==> src/rtl/risc_ctrl_fsm_if.sv <==
// Memory handshake bundle between the control sequencer
// and the shared instruction/data memory.
interface risc_ctrl_fsm_if;
  logic mem_req;
  logic mem_we;
  logic addr_sel;
  logic mem_ack;

  modport master (
    output mem_req,
    output mem_we,
    output addr_sel,
    input  mem_ack
  );

  modport slave (
    input  mem_req,
    input  mem_we,
    input  addr_sel,
    output mem_ack
  );
endinterface

==> src/rtl/risc_ctrl_fsm.sv <==
// Multi-cycle control sequencer for the 8-bit RISC datapath:
// fetch, decode, execute, memory and writeback with ack timeout.
module risc_ctrl_fsm #(
  parameter int TIMEOUT = 15,
  parameter int CNT_W   = 8
) (
  input  logic       clk,
  input  logic       rst_n,
  risc_ctrl_fsm_if.master mem,
  input  logic       run,
  input  logic [3:0] opcode,
  input  logic       zero,
  output logic       ir_we,
  output logic       pc_inc,
  output logic       pc_load,
  output logic       rf_we,
  output logic       wb_sel,
  output logic [1:0] alu_op,
  output logic       led_we,
  output logic       halted,
  output logic       fault,
  output logic [2:0] state
);

  typedef enum logic [2:0] {
    S_IDLE   = 3'd0,
    S_FETCH  = 3'd1,
    S_DECODE = 3'd2,
    S_EXEC   = 3'd3,
    S_MEM    = 3'd4,
    S_WB     = 3'd5,
    S_HALT   = 3'd6,
    S_FAULT  = 3'd7
  } st_t;

  st_t              r_state;
  st_t              w_next;
  logic [CNT_W-1:0] r_cnt;

  logic w_is_alu;
  logic w_is_ld;
  logic w_is_st;
  logic w_is_exe;
  logic w_is_ctl;
  logic w_is_hlt;
  logic w_req;
  logic w_ack;
  logic w_tmo;

  assign w_is_alu = (opcode >= 4'd1) && (opcode <= 4'd4);
  assign w_is_ld  = (opcode == 4'd5);
  assign w_is_st  = (opcode == 4'd6);
  assign w_is_exe = w_is_alu || w_is_ld || w_is_st;
  assign w_is_ctl = (opcode == 4'd0) || (opcode == 4'd7) ||
                    (opcode == 4'd8) || (opcode == 4'd9);
  assign w_is_hlt = (opcode == 4'hF);

  // A nonzero count means the fetch request is already out,
  // so run only gates the first FETCH cycle.
  assign w_req = ((r_state == S_FETCH) && (run || (r_cnt != '0))) ||
                 (r_state == S_MEM);
  assign w_ack = w_req && mem.mem_ack;
  assign w_tmo = w_req && !mem.mem_ack &&
                 (r_cnt == CNT_W'(TIMEOUT - 1));

  always_comb begin
    w_next = r_state;
    unique case (r_state)
      S_IDLE: begin
        if (run) w_next = S_FETCH;
      end
      S_FETCH: begin
        if (!w_req)     w_next = S_IDLE;
        else if (w_ack) w_next = S_DECODE;
        else if (w_tmo) w_next = S_FAULT;
      end
      S_DECODE: begin
        unique case (1'b1)
          w_is_exe: w_next = S_EXEC;
          w_is_ctl: w_next = S_FETCH;
          w_is_hlt: w_next = S_HALT;
          default:  w_next = S_FAULT;
        endcase
      end
      S_EXEC: begin
        w_next = (w_is_ld || w_is_st) ? S_MEM : S_WB;
      end
      S_MEM: begin
        if (w_ack)      w_next = w_is_st ? S_FETCH : S_WB;
        else if (w_tmo) w_next = S_FAULT;
      end
      S_WB: begin
        w_next = S_FETCH;
      end
      default: begin
        w_next = r_state;
      end
    endcase
  end

  always_ff @(posedge clk or negedge rst_n) begin
    if (!rst_n) begin
      r_state <= S_IDLE;
      r_cnt   <= '0;
    end else begin
      r_state <= w_next;
      if (w_req && !mem.mem_ack && (w_next == r_state))
        r_cnt <= r_cnt + 1'b1;
      else
        r_cnt <= '0;
    end
  end

  always_comb begin
    mem.mem_req  = w_req;
    mem.mem_we   = (r_state == S_MEM) && w_is_st;
    mem.addr_sel = (r_state == S_MEM);
    ir_we        = (r_state == S_FETCH) && w_ack;
    pc_inc       = (r_state == S_FETCH) && w_ack;
    pc_load      = (r_state == S_DECODE) &&
                   ((opcode == 4'd8) || ((opcode == 4'd7) && zero));
    led_we       = (r_state == S_DECODE) && (opcode == 4'd9);
    alu_op       = 2'b00;
    if ((r_state == S_EXEC) && w_is_alu)
      alu_op = 2'(opcode - 4'd1);
    rf_we        = (r_state == S_WB);
    wb_sel       = (r_state == S_WB) && w_is_ld;
    halted       = (r_state == S_HALT);
    fault        = (r_state == S_FAULT);
    state        = r_state;
  end

endmodule

==> src/flat_wrapper.sv <==
// flat-port wrapper written by rule: the top's interface ports become plain ports
module risc_ctrl_fsm_flat 
#(
  parameter int TIMEOUT = 15,
  parameter int CNT_W   = 8
)
  (clk, rst_n, run, opcode, zero, ir_we, pc_inc, pc_load, rf_we, wb_sel, alu_op, led_we, halted, fault, state, mem_mem_req, mem_mem_we, mem_addr_sel, mem_mem_ack);
  risc_ctrl_fsm_if mem_i ();
  input  logic clk;
  input  logic rst_n;
  input  logic run;
  input  logic [3:0] opcode;
  input  logic zero;
  output logic ir_we;
  output logic pc_inc;
  output logic pc_load;
  output logic rf_we;
  output logic wb_sel;
  output logic [1:0] alu_op;
  output logic led_we;
  output logic halted;
  output logic fault;
  output logic [2:0] state;
  output wire logic [$bits(mem_i.mem_req)-1:0] mem_mem_req;
  output wire logic [$bits(mem_i.mem_we)-1:0] mem_mem_we;
  output wire logic [$bits(mem_i.addr_sel)-1:0] mem_addr_sel;
  input wire logic [$bits(mem_i.mem_ack)-1:0] mem_mem_ack;
  assign mem_mem_req = mem_i.mem_req;
  assign mem_mem_we = mem_i.mem_we;
  assign mem_addr_sel = mem_i.addr_sel;
  assign mem_i.mem_ack = mem_mem_ack;
  risc_ctrl_fsm #(.TIMEOUT(TIMEOUT), .CNT_W(CNT_W)) u_core (.clk(clk), .rst_n(rst_n), .mem(mem_i), .run(run), .opcode(opcode), .zero(zero), .ir_we(ir_we), .pc_inc(pc_inc), .pc_load(pc_load), .rf_we(rf_we), .wb_sel(wb_sel), .alu_op(alu_op), .led_we(led_we), .halted(halted), .fault(fault), .state(state));
endmodule
==> config.mk <==
export PLATFORM = asap7
export DESIGN_NAME = risc_ctrl_fsm_flat
export DESIGN_NICKNAME = d
export VERILOG_FILES = /design/src/rtl/risc_ctrl_fsm_if.sv /design/src/rtl/risc_ctrl_fsm.sv /design/src/flat_wrapper.sv
export SDC_FILE = /design/constraint.sdc
export NUM_CORES = 1
export LEC_CHECK = 0
export BUFFER_PORTS_ARGS = -buffer_cell BUFx2_ASAP7_75t_R
export CORE_ASPECT_RATIO = 0.8
export CORE_MARGIN = 2
export CORE_UTILIZATION = 58
export CORNER = TC
export DETAILED_ROUTE_END_ITERATION = 8
export PLACE_DENSITY = 0.95
export SLEW_MARGIN = 30
export SYNTH_ARGS = -nofsm -noshare
export SYNTH_HDL_FRONTEND = slang
export SYNTH_SLANG_ARGS = --single-unit
==> constraint.sdc <==
# times in ps, capacitances in fF
create_clock -name clk -period 800 [get_ports clk]
set_input_delay 40 -clock clk [delete_from_list [all_inputs] [get_ports clk]]
set_output_delay 40 -clock clk [all_outputs]
set_load 2 [all_outputs]
==> results by group <==
Status
  • Outcome: finished clean

GRT
  • Global routing usage on M3: between 10% and 20%
  • Pin count of the biggest net entering global routing: 16
  • Total GRT Usage: about 4.7%
  • M2 Use GR: 8.861%
  • First-pass GRT wire length: 481 µm
  • Vias in the first global route: slightly above 1k
  • Grt M4 use: 1.546%
  • GRT Max-Usage Layer: M3
  • GRT overflow: 0

CTS
  • Resize count post-CTS: 0
  • Worst skew pair latency: between 40 and 50 ps
  • Clock Path Buffers: 2
  • TritonCTS clock tree: done
  • H-tree levels: 1
  • CTS Buf Count: 3
  • Clock transition at path regs: 21 ps
  • Clk sinks: 11
  • Clk root buf: BUFx2

Placed design
  • GPL Wtd Cong: approximately 0.48
  • IO buf count: 24
  • Setup WS pre-CTS: between 500 and 600 ps
  • DPL Wire Length: between 200 and 250 µm
  • Dpl cells: approximately 170

Worst setup path
  • R2R Path End: u_core.r_cnt[7]
  • CP Launch Type: flip-flop
  • Crit path kind: reg -> out
  • Crit Path Max Fanout: 15
  • Launch point of the worst reg-to-reg path: u_core.r_cnt[1]
  • FF-to-FF path depth: 5
  • Critical Path End Type: output port
  • R2R setup slack: 507 ps
  • WP data arrival: ~280 ps
  • Critical Path RT: 760 ps

Logic synthesis
  • Combinational family with the most area after synthesis: simple AND/OR/NAND/NOR gates
  • Syn Area/Cell: approximately 0.12 µm²
  • Compound-Gate Fraction of Synth Area: about an eighth
  • Largest area contributor in the netlist: DFFASRHQNx1
  • Yosys top cell area share: 30.52%
  • XOR/XNOR Fraction of Synth Area: under 10%
  • Yosys warning count: 1
  • Post-Synthesis Cells: 110
  • Largest cells by area after synthesis: DFFASRHQNx1, AND3x1, OR3x1
  • Adder-cell share of the synthesized area: 0%
  • Flops & latches, synth: 11
  • Post-synthesis cell type count: 29
  • Post-Syn Area: roughly 14 µm²
  • Simple-gate share of the synthesized area: about 39%
  • Sequential-to-total area share from yosys stat: a little over 30%

Drt
  • First drt pass iteration count: 4
  • Initial DRC count: 30
  • Remaining antenna violation count: 0
  • DR vias: roughly 1.2k
  • WL/cell: approximately 1.8 µm
  • WL final: about 300 µm
  • Drt drc: 0
  • Vias per cell: a little under 7

Timing
  • Fmax: ~3100 MHz
  • Layout Skew: approximately 2.7 ps
  • Max_slew headroom: approximately three fifths
  • RSZ-0062 raised after global routing: false
  • Setup_tns: 0 ps
  • Final Hold Viols: 0
  • Final worst path period need: between 300 and 400 ps
  • Tcrit/Tclk final: roughly 40%
  • Final setup viols: 0
  • Worst Max-Slew Pin Slew: 122.9 ps
  • Final Max Tran Viols: 0
  • Fin worst setup slack: roughly 480 ps

Layout
  • P&R area growth vs syn: 19.96%
  • Final #Nets: approximately 150
  • Multi-input combinational cell area: 8.063 µm²
  • # fillers: 112
  • Post-Layout Cell Count: between 150 and 200
  • N_diodes: 0
  • Fin util: 75.69%
  • Layout cell share with drive strength beyond 1: 39.44%
  • Register Area: ~4.2 µm²

Min path
  • Hold Path Class: in -> async

Floorplan
  • Starting density of the core: ~63%
  • Die area: 78.62 µm²
  • Top Ports: 25
  • Die Wd: around 9.4 µm
  • Floorplan row count: 15
  • CORE AREA: roughly 22 µm²
  • Die height: 8.341 µm

Power
  • Final Power: about 0.000024 W
  • VDD IR max: approximately 0.84 mV
  • Power Density: about 1500 nW/µm²
  • Lkg Pwr: approximately 14 nW

Job
  • Max_cap viols: 0
==> area by class of cell <==
| cell class | count | area share [%] |
|---|---|---|
| repair buffers | 25 | 11.12 |
| clock buffers | 4 | 1.779 |
| inverters | 14 | 4.181 |
| multi-input cells | 77 | 49.20 |
| flip-flops and latches | 11 | 25.44 |
| tie cells | 11 | 2.936 |
| well taps | 30 | 5.338 |
==> metal layers <==
layer	up-vias	routed length (µm)
M7	-	0
M6	0	0
M5	0	21
M4	26	29
M3	102	158
M2	630	93
M1	429	-
==> layout by cell type (no fill, tap or decap), types with 2 or more instances in the layout <==
master       count
AND2x2           8
AND3x1          10
AND4x1           7
BUFx2           29
DFFASRHQNx1     11
INVx1           11
INVx3            2
NAND2x1          4
NOR2x1           8
OA211x2          2
OA21x2           3
OAI21x1          5
OAI22x1          2
OR2x2            2
OR3x1           10
OR4x1            4
TIEHIx1         11
XOR2x2           4
==> state kept, by name, summed over array words and instances (netlist names) <==
signal and cells:
u_core.r_cnt 8, u_core.state 3
==> stage by stage <==
step / instance area, µm² / hold WS, ps
after global routing: 16.39 / 9.851
after detailed placement: 16.02 / 43.80
after global placement: 16.02 / 43.48
after floorplan: 14.10 / 18.84
after CTS: 16.39 / 10.80
final: 16.39 / 11.45
==> critical path, stage by stage, from the launching register on <==
cell         delay, ps
DFFASRHQNx1        108
OR3x1               53
OR3x1               36
INVx1               16
BUFx2               24
==> cells in the mapped netlist <==
cell type    number
AND3x2            1
OR2x2             2
TIEHIx1           1
AND3x1           10
DFFASRHQNx1      11
AND2x2            8
OAI21x1           5
BUFx2             4
AO221x2           1
OR4x1             4
INVx2             1
AO21x1            1
NAND2x1           4
AND4x2            1
INVx1            11
OR3x1            10
AO32x1            1
BUFx4f            1
XNOR2x1           1
OA211x2           2
AND4x1            7
INVx3             2
OAI22x1           2
BUFx6f            2
NOR2x1            8
AND5x2            1
XNOR2x2           1
OA21x2            3
XOR2x2            4
==> report_power, final <==
group           total [W]  switching [W]  internal (W)
logic          0.00000433     0.00000267    0.00000164
clock network   0.0000104     0.00000535    0.00000506
registers      0.00000962              0    0.00000962
total           0.0000244     0.00000802     0.0000163
==> kinds of logic after synthesis <==
logic type | Yosys count
simple gates | 56
buf+inv | 21
compound gates | 15
flops | 11
xor+xnor | 6
other cells | 1
==> repair_timing <==
item                      in CTS  in global routing
hold buffers                   1                  0
hold endpoints to repair      11                  0
setup buffers                  0                  0
==> worst max-delay path by stage <==
stage / cells after the start / start / to / slack [ps]
after floorplan: 5 / u_core.r_cnt[1] / u_core.r_cnt[7] / 527
after global placement: 5 / u_core.r_cnt[1] / u_core.r_cnt[7] / 518
after CTS: 4 / u_core.state[0] / ir_we / 481
final: 4 / u_core.state[0] / pc_inc / 478
after detailed placement: 5 / u_core.r_cnt[1] / u_core.r_cnt[7] / 514
after global routing: 5 / u_core.state[1] / ir_we / 472
(Power assumes the default switching activity.)
